==> config.mk <==
export PLATFORM = asap7
export DESIGN_NAME = uart_tx
export DESIGN_NICKNAME = d
export VERILOG_FILES = /design/src/rtl/uart_tx.sv
export SDC_FILE = /design/constraint.sdc
export NUM_CORES = 1
export LEC_CHECK = 0
export BUFFER_PORTS_ARGS = -buffer_cell BUFx2_ASAP7_75t_R
export CAP_MARGIN = 20
export CORE_UTILIZATION = 23
export CORNER = BC
export CTS_CLUSTER_SIZE = 20
export DETAILED_ROUTE_END_ITERATION = 7
export PLACE_DENSITY_LB_ADDON = 0.08
export SLEW_MARGIN = 20
export SYNTH_ARGS = -nofsm -noshare
export SYNTH_HDL_FRONTEND = slang
export SYNTH_SLANG_ARGS = --single-unit
==> constraint.sdc <==
# times in ps, capacitances in fF
create_clock -name CLK -period 207 [get_ports CLK]
set_input_delay 20.7 -clock CLK [delete_from_list [all_inputs] [get_ports CLK]]
set_output_delay 20.7 -clock CLK [all_outputs]
set_load 2 [all_outputs]
==> src/rtl/uart_tx.sv <==
// uart_tx: baud-rate-clocked UART transmitter, LSB-first framing with
// start bit, DATA_WIDTH data bits, optional even/odd parity and one stop bit.
module uart_tx #(
  parameter int unsigned DATA_WIDTH = 8
) (
  input  logic                  CLK,
  input  logic                  RST,
  input  logic [DATA_WIDTH-1:0] P_DATA,
  input  logic                  DATA_VALID,
  input  logic                  PAR_EN,
  input  logic                  PAR_TYP,
  output logic                  TX_OUT,
  output logic                  BUSY
);

  localparam int unsigned CNT_W = (DATA_WIDTH > 1) ? $clog2(DATA_WIDTH) : 1;
  localparam logic [CNT_W-1:0] CNT_LAST = CNT_W'(DATA_WIDTH - 1);

  typedef enum logic [2:0] {
    IDLE   = 3'd0,
    START  = 3'd1,
    DATA   = 3'd2,
    PARITY = 3'd3,
    STOP   = 3'd4
  } state_e;

  state_e                state_q, state_d;
  logic [CNT_W-1:0]      cnt_q, cnt_d;
  logic [DATA_WIDTH-1:0] data_q, data_d;
  logic                  par_en_q, par_en_d;
  logic                  par_typ_q, par_typ_d;
  logic                  tx_q, tx_d;
  logic                  busy_q, busy_d;
  logic                  accept_c;
  logic                  par_bit_c;

  // A request is only taken when the line is idle or on its final stop bit.
  assign accept_c = DATA_VALID && ((state_q == IDLE) || (state_q == STOP));

  // Parity derives from the latched frame, so input changes mid-frame are harmless.
  assign par_bit_c = par_typ_q ? ~(^data_q) : (^data_q);

  // State and datapath registers; reset abandons any frame and idles the line.
  always_ff @(posedge CLK or negedge RST) begin
    if (!RST) begin
      state_q   <= IDLE;
      cnt_q     <= '0;
      data_q    <= '0;
      par_en_q  <= 1'b0;
      par_typ_q <= 1'b0;
      tx_q      <= 1'b1;
      busy_q    <= 1'b0;
    end else begin
      state_q   <= state_d;
      cnt_q     <= cnt_d;
      data_q    <= data_d;
      par_en_q  <= par_en_d;
      par_typ_q <= par_typ_d;
      tx_q      <= tx_d;
      busy_q    <= busy_d;
    end
  end

  // Next-state, bit counter, request latching and next line value.
  always_comb begin
    state_d   = state_q;
    cnt_d     = cnt_q;
    data_d    = data_q;
    par_en_d  = par_en_q;
    par_typ_d = par_typ_q;
    tx_d      = 1'b1;
    busy_d    = 1'b0;

    case (state_q)
      IDLE: begin
        if (accept_c) begin
          state_d = START;
        end
      end
      START: begin
        state_d = DATA;
        cnt_d   = '0;
      end
      DATA: begin
        if (cnt_q == CNT_LAST) begin
          cnt_d   = '0;
          state_d = par_en_q ? PARITY : STOP;
        end else begin
          cnt_d = cnt_q + CNT_W'(1);
        end
      end
      PARITY: begin
        state_d = STOP;
      end
      STOP: begin
        state_d = accept_c ? START : IDLE;
      end
      default: begin
        state_d = IDLE;
        cnt_d   = '0;
      end
    endcase

    if (accept_c) begin
      data_d    = P_DATA;
      par_en_d  = PAR_EN;
      par_typ_d = PAR_TYP;
      cnt_d     = '0;
    end

    // Line value for the state being entered, so TX_OUT changes on the edge.
    case (state_d)
      IDLE: begin
        tx_d   = 1'b1;
        busy_d = 1'b0;
      end
      START: begin
        tx_d   = 1'b0;
        busy_d = 1'b1;
      end
      DATA: begin
        tx_d   = data_q[cnt_d];
        busy_d = 1'b1;
      end
      PARITY: begin
        tx_d   = par_bit_c;
        busy_d = 1'b1;
      end
      STOP: begin
        tx_d   = 1'b1;
        busy_d = 1'b1;
      end
      default: begin
        tx_d   = 1'b1;
        busy_d = 1'b0;
      end
    endcase
  end

  assign TX_OUT = tx_q;
  assign BUSY   = busy_q;

endmodule

# After elaboration in Yosys (flattened, before gate mapping)
# Cells that the tools add are included.
# totals
in_bits	13
word_cells	38
out_inout_bits	2
reg_bits	18
# classes
mux	13
bitwise	1
n_eq_ne	9
reduce_logical	6
add_sub_neg	1
order_cmp	1
# op_table
op	n
3-bit two-way mux	5
3-bit case mux with 5 select lines	1
3-bit by 2-bit equality test with 1-bit output, second input constant	4
3-bit equality test, second input constant	3
8-bit parity	1
3-bit by 1-bit equality test with 1-bit output, second input constant	2
3-bit case mux with 2 select lines	1
3-bit by 4-bit < comparator with 1-bit output, second input constant	1
1-bit two-way mux	4
4-bit OR reduction	1
3-bit by 1-bit adder with 3-bit output, second input constant	1
1-bit binary-select mux with 3-bit select	1
3-bit logical NOT	1
1-bit case mux with 3 select lines	1
3-bit OR reduction	1
1-bit logical AND	1
1-bit logical OR	1
1-bit inverter	1

# Logic depth before layout (Yosys ltp)
# Gate-level depths: netlist of run 1.
# depth
word_depth	8
depth_mapped	8
mapped_depth_nobuf	6

# Least setup slack after synthesis of run 1
# Ideal clock, no wire load.
# synth_path
path_type	flip-flop to flip-flop
startpoint	register state_q[0]
endpoint	register tx_q, in the netlist TX_OUT
t_required_ps	201.0
n_path_buf	2
synth_period_minus_slack_ps	186.4
setup_ps	6.0
path_slack_ps	20.6
path_stages_with_launch	9
t_arrival_ps	180.4
path_cell_list	DFFASRHQNx1 BUFx6f XNOR2x1 AND3x1 BUFx6f OA21x2 AOI221x1 OA211x2 OR4x1
# synth_between
elab_chain_len	7
word_cells_on_any_way	20
classes_between	eq/ne: 7; mux: 9; reduce/logical: 4
# synth_lines
element	line	rtl
from (decl)	27	state_e state_q, state_d;
from (signal assigned)	54	state_q <= state_d;
3-bit equality test, or another cell as far along	38, 74	
3-bit OR reduction (no source line) / 1-bit logical OR (equally long branches)	n/a	
3-bit case mux with 2 select lines / 1-bit logical AND (equally long branches)	74, 38	
3-bit two-way mux, or another cell as far along	104	if (accept_c) begin
1-bit binary-select mux with 3-bit select / 3-bit case mux with 5 select lines (equally long branches)	122, 74	
1-bit two-way mux (not written as such), or another cell as far along	122	tx_d = data_q[cnt_d];
1-bit case mux with 3 select lines (*)	112	case (state_d)
net tx_d	32	logic tx_q, tx_d;
to (signal assigned)	59	tx_q <= tx_d;
to (decl)	32	
# The timed path passes the listed nets; every way through them passes the cells marked *. The select of a mux whose other input is x is not followed.
# A chain may end at the register's enable or synchronous reset.

# Final worst setup path of run 1
# Ends and elaborated chain as after synthesis.

==> out/qor.txt, run 1 <==
num rows: 30
Synth Warn #: 1
flop and latch count out of synthesis: 18
root buf cell: BUFx2
Setup Crit Path Kind: register to register
reg2reg start: state_q[0]
Clock Latency Late Sink: 34 ps
Net Sw Frac: 35.30%
crit end category: register
number of global-route vias before repair: 1064
largest net degree at the start of global routing: 19
Multi-input gate area: 7.684 sq um
Netlist cell types: 27
RSZ-0062 raised after global routing: no
TritonCTS clock tree: built
Layout area overhead: 26.32%
Crit Reg-Reg Endpoint: TX_OUT
DP HPWL: 235 um
setup slack after placement: 13.04 ps
Max VDD drop: 7.532 mV
gp weighted congestion: 0.5042
worst clock skew: 2.204 ps
die area: 107.3 sq um
share of layout cells above drive strength 1: 35.90%
CTS Buffer Depth: 2
n_diodes: 0
sequential share of power: 30.0%
Initial Utilization: 23.85%
register area: 6.823 sq um
clk slew on worst S/H paths: 24 ps
period utilization: 94.99%
Worst Max-Slew Pin Slew: 62.18 ps
CP max FO: 7
DRT antenna net count: 0
global-route wire length before repair: 493 um
Final Hold Violating Endpoints: 0
Global Route Usage Sum: 3.663%
Critical Path Sink: TX_OUT
total CTS buffers: 3
final setup fails: 0
Leak: 0.01022 uW
die width: 10.36 um
Clock Sinks: 18
Clock power frac: 10.0%
FF-to-FF path depth: 6
Logic pwr share: 60.0%
Port Buf Inserts: 14
first-pass iteration count of the detailed router: 2
FILL cells: 329
Chip Height: 10.36 um
synthesized area: 16.07 sq um
total power: 853.0 uW
critical path data required time: 238 ps
gr ovfl total: 0
Fmax: 5086 MHz
Hold WC Path Type: primary input to async pin
DRC errors left: 0
Wirelength per Cell: 1.394 um
R2R setup slack: 10 ps
Avg Inst Size Synth: 0.1422 sq um
Seq/Total Area, Yosys: 42.47%
CORE AREA: 67.36 sq um
Via-to-Cell Ratio: 5.204
pwr/cell area: 42030 mW/mm^2
crit start category: register
Syn Inst Count: 113
max-slew violations: 0
CP startpoint: state_q[0]
PnR worst setup slack: 10.38 ps
Rel. slew slack: 80.57%
data arrival time of the worst path: 228 ps
I/O pin total: 15
routed vias: 1124
max_cap viols: 0
H-tree depth: 1
Internal: 551.8 uW
Routed WL: 301 um
status: finished clean
post-layout min period: 196.6 ps
switching power: 301.1 uW
nets: 170
post-CTS resize count: 0
final setup TNS: 0 ps
First DRT Iteration DRCs: 16
==> critical path, stage by stage (launching register included) <==
cell	delay [ps]
DFFASRHQNx1	54
XNOR2x1	21
AND3x1	35
OA21x2	24
AOI221x1	9
OA211x2	26
OR4x1	25
==> registers in the layout, summed over array words and instances, names as in the netlist <==
| register | count |
|---|---|
| BUSY | 1 |
| TX_OUT | 1 |
| cnt_q | 3 |
| data_q | 8 |
| par_en_q | 1 |
| par_typ_q | 1 |
| state_q | 3 |
==> synth_stat cells <==
cell type / number / area share [%]
OR4x1: 2 / 1.3
AO21x1: 13 / 7.1
OR2x2: 2 / 1.1
AND4x1: 3 / 1.9
XOR2x2: 1 / 1.0
AND2x2: 4 / 2.2
BUFx6f: 4 / 3.6
AOI221x1: 2 / 2.5
BUFx3: 1 / 0.54
AND2x4: 1 / 0.91
OR3x1: 6 / 3.3
XNOR2x2: 6 / 6.0
TIEHIx1: 1 / 0.27
BUFx4f: 1 / 0.73
BUFx2: 1 / 0.45
AO32x1: 1 / 0.73
OAI21x1: 2 / 1.5
DFFASRHQNx1: 18 / 42
AND5x1: 1 / 0.73
NOR2x1: 8 / 4.4
NAND2x2: 1 / 0.91
NAND2x1: 4 / 2.2
OA211x2: 3 / 2.2
XNOR2x1: 2 / 2.2
OA21x2: 5 / 3.2
AND3x1: 5 / 2.7
INVx1: 15 / 4.1
==> metrics by stage <==
| step | instance area [sq um] | util, % | cells | hold WS [ps] |
|---|---|---|---|---|
| after floorplan | 16.81 | - | 130 | -5.092 |
| after global placement | 19.25 | 28.57 | 203 | 30.89 |
| after detailed placement | 19.25 | 28.57 | 203 | 31.18 |
| after CTS | 20.30 | 30.13 | 216 | 3.021 |
| after global routing | 20.30 | 30.13 | 216 | 1.505 |
| final | 20.30 | 30.13 | 216 | 2.045 |
==> worst min-delay path by stage <==
stage                     startpoint         end  slack (ps)
after floorplan                  RST      TX_OUT          -5
after global placement           RST  state_q[2]          31
after detailed placement         RST        BUSY          31
after CTS                        RST        BUSY           3
after global routing             RST        BUSY           2
final                            RST        BUSY           2
==> layer usage <==
layer  vias to the layer above  global-route usage, %  routed length [um]
M2                         630                  8.080                 126
M1                         440                      -                   -
M6                           0                      0                   0
M5                           0                  1.741                  13
M3                          43                  6.851                 143
M7                           -                      0                   0
M4                          11                  1.302                  19
==> cells in the final DEF (no fill, tap or decap), drive strengths merged <==
| master | instances |
|---|---|
| XOR2 | 1 |
| OR3 | 6 |
| AND3 | 5 |
| AOI221 | 2 |
| AND4 | 3 |
| NAND2 | 5 |
| OAI21 | 2 |
| BUF | 33 |
| OA21 | 5 |
| NOR2 | 8 |
| AO32 | 1 |
| DFFASRHQN | 18 |
| AND5 | 1 |
| OR2 | 2 |
| XNOR2 | 8 |
| OR4 | 2 |
| OA211 | 3 |
| INV | 15 |
| TIEHI | 18 |
| AND2 | 5 |
| AO21 | 13 |
==> power groups by stage <==
stage          clock network [uW]  registers, uW  logic [uW]
3_5_place_dp                    0            261         512
3_3_place_gp                    0            262         512
2_1_floorplan                   0            256         477
5_1_grt                      92.0            261         536
6_report                     85.1            256         512
4_1_cts                      89.0            257         517
==> kinds of logic after synthesis <==
logic type      share of synthesized area [%]
flops                                   42.47
xor+xnor                                9.165
simple gates                            21.51
other cells                            0.2722
buf+inv                                 9.437
compound gates                          17.15
==> cell type report <==
type / count / area share, %
well taps: 60 / 8.621
repair buffers: 29 / 10.85
inverters: 15 / 3.233
multi-input cells: 72 / 37.86
clock buffers: 4 / 1.940
tie cells: 18 / 3.879
flip-flops and latches: 18 / 33.62
==> timing repair <==
item	CTS	global route
setup buffers	0	0
endpoints found under the hold margin	26	0
hold buffers	9	0
Note: power is estimated with default switching activity, not from simulation.
==> run 2: changes to the inputs <==
- clock period: 207 -> 180 ps (I/O delays scaled with it)
==> out/qor.txt, run 2 (synthesis results as in run 1) <==
final setup fails: 1
I/O pin total: 15
pwr/cell area: 48610 mW/mm^2
Clock Latency Late Sink: 34 ps
critical path's largest stage delay: 58 ps
data arrival time of the worst path: 223 ps
Logic pwr share: 63.7%
M2 Use GR: 8.503%
Clock power frac: 9.2%
Chip Height: 10.36 um
Final Hold Violating Endpoints: 0
gr ovfl total: 0
cell chain of the critical path: BUFx3, NAND2x1, AND4x1, OA211x2, INVx1, OA211x2, OR4x1
largest net degree at the start of global routing: 17
Leak: 0.01217 uW
clk slew on worst S/H paths: 25 ps
failing checks: setup timing
DRC errors left: 0
routed vias: 1206
TritonCTS clock tree: built
Worst Max-Slew Pin Slew: 57.08 ps
DP HPWL: 258.8 um
RSZ-0062 raised after global routing: yes
Largest regs: data_q: 8 flops, cnt_q: 3 flops, state_q: 3 flops
Internal: 703.0 uW
Fmax: 5194 MHz
CP max-delay cell: DFFASRHQNx1
Wirelength per Cell: 1.421 um
max-slew violations: 0
Via-to-Cell Ratio: 5.132
nets: 189
number of global-route vias before repair: 1173
status: complete, but fails checks
CP bufs+invs: 2
share of layout cells above drive strength 1: 45.71%
Global Route Usage Sum: 4.104%
Rel. slew slack: 82.16%
Hold WC Path Type: primary input to register
die area: 107.3 sq um
commonest non-fill, non-tap cell in the layout: BUFx2
crit end category: register
CP dominant cell by count: OA211x2
final instance area: 22.06 sq um
M3 Use GR: 8.336%
H-tree depth: 1
Port Buf Inserts: 14
critical path data required time: 211 ps
most frequent cells in the layout: 28 x BUFx2, 22 x BUFx3, 18 x DFFASRHQNx1, 18 x TIEHIx1, 14 x INVx1
switching power: 369.3 uW
First DRT Iteration DRCs: 12
DRT antenna net count: 0
CTS Buffer Depth: 2
first-pass iteration count of the detailed router: 2
max_cap viols: 0
M4 usage: 1.376%
Max VDD drop: 8.153 mV
setup slack after placement: -16.60 ps
Largest Register: data_q
CORE AREA: 67.36 sq um
Setup Crit Path Kind: register to register
crit start category: register
final setup TNS: -12.52 ps
PnR worst setup slack: -12.52 ps
post-layout min period: 192.5 ps
GRT busiest layer: M2
die width: 10.36 um
Layout area overhead: 37.30%
root buf cell: BUFx2
CP max FO: 5
global-route wire length before repair: 542 um
num rows: 30
Routed WL: 334 um
fin util: 32.75%
Clock Sinks: 18
Area after DPL: 20.53 sq um
Initial Utilization: 23.85%
FILL cells: 359
max FFs per register: 8
period utilization: 107.0%
sequential share of power: 27.1%
gp weighted congestion: 0.5164
n_diodes: 0
total CTS buffers: 3
worst clock skew: 2.606 ps
delay-heaviest family, CP: flip-flops
Net Sw Frac: 34.44%
run 2: layout make-up:
type | instances | area, sq um | share of cell area [%]
clock buffers | 4 | 0.3937 | 1.785
flip-flops and latches | 18 | 6.823 | 30.93
tie cells | 18 | 0.7873 | 3.569
inverters | 15 | 0.6707 | 3.040
repair buffers | 48 | 3.893 | 17.65
multi-input cells | 72 | 7.742 | 35.10
well taps | 60 | 1.750 | 7.931
run 2: path summary, 6_finish.rpt:
| check | from | to | slack [ps] | cells past startpoint |
|---|---|---|---|---|
| max in group asynchronous | RST | BUSY | 129 | 4 |
| hold reg to reg | data_q[4] | data_q[4] | 54 | 2 |
| hold / removal | PAR_EN | par_en_q | 5 | 3 |
| setup / recovery | state_q[1] | TX_OUT | -13 | 7 |
| setup reg to reg | state_q[1] | TX_OUT | -13 | 7 |
| min in group asynchronous | RST | par_en_q | 9 | 3 |
run 2: per-layer routing:
layer / vias to the layer above / routed length, um
M3: 41 / 167
M6: 0 / 0
M5: 0 / 11
M2: 677 / 137
M4: 12 / 18
M1: 476 / -
M7: - / 0
run 2: what timing repair did:
action | in CTS | in global routing
hold buffers | 11 | 0
cloned | 0 | 0
gates resized for setup | 5 | 0
setup buffers | 3 | 0
setup endpoints to repair | 1 | 2
pin swaps | 7 | 1
endpoints found under the hold margin | 26 | 0
run 2: per-stage QoR:
stage | power, uW | hold WS, ps | cells
3_3_place_gp | 961.3 | 26.87 | 217
6_report | 1072 | 4.960 | 235
2_1_floorplan | 843.4 | -7.792 | 130
3_5_place_dp | 962.2 | 28.07 | 217
4_1_cts | 1081 | 3.653 | 235
5_1_grt | 1113 | 3.388 | 235
run 2: power groups by stage:
stage               sequential (uW)  clock [uW]  combinational, uW
detailed placement              296           0                667
finish                          291        98.3                683
CTS                             292         102                687
floorplan                       294           0                549
global placement                296           0                665
global route                    296         105                713
run 2: tightest hold or removal path: stages:
cell and delay, ps:
BUFx2 10, AND2x2 13, AO21x1 12
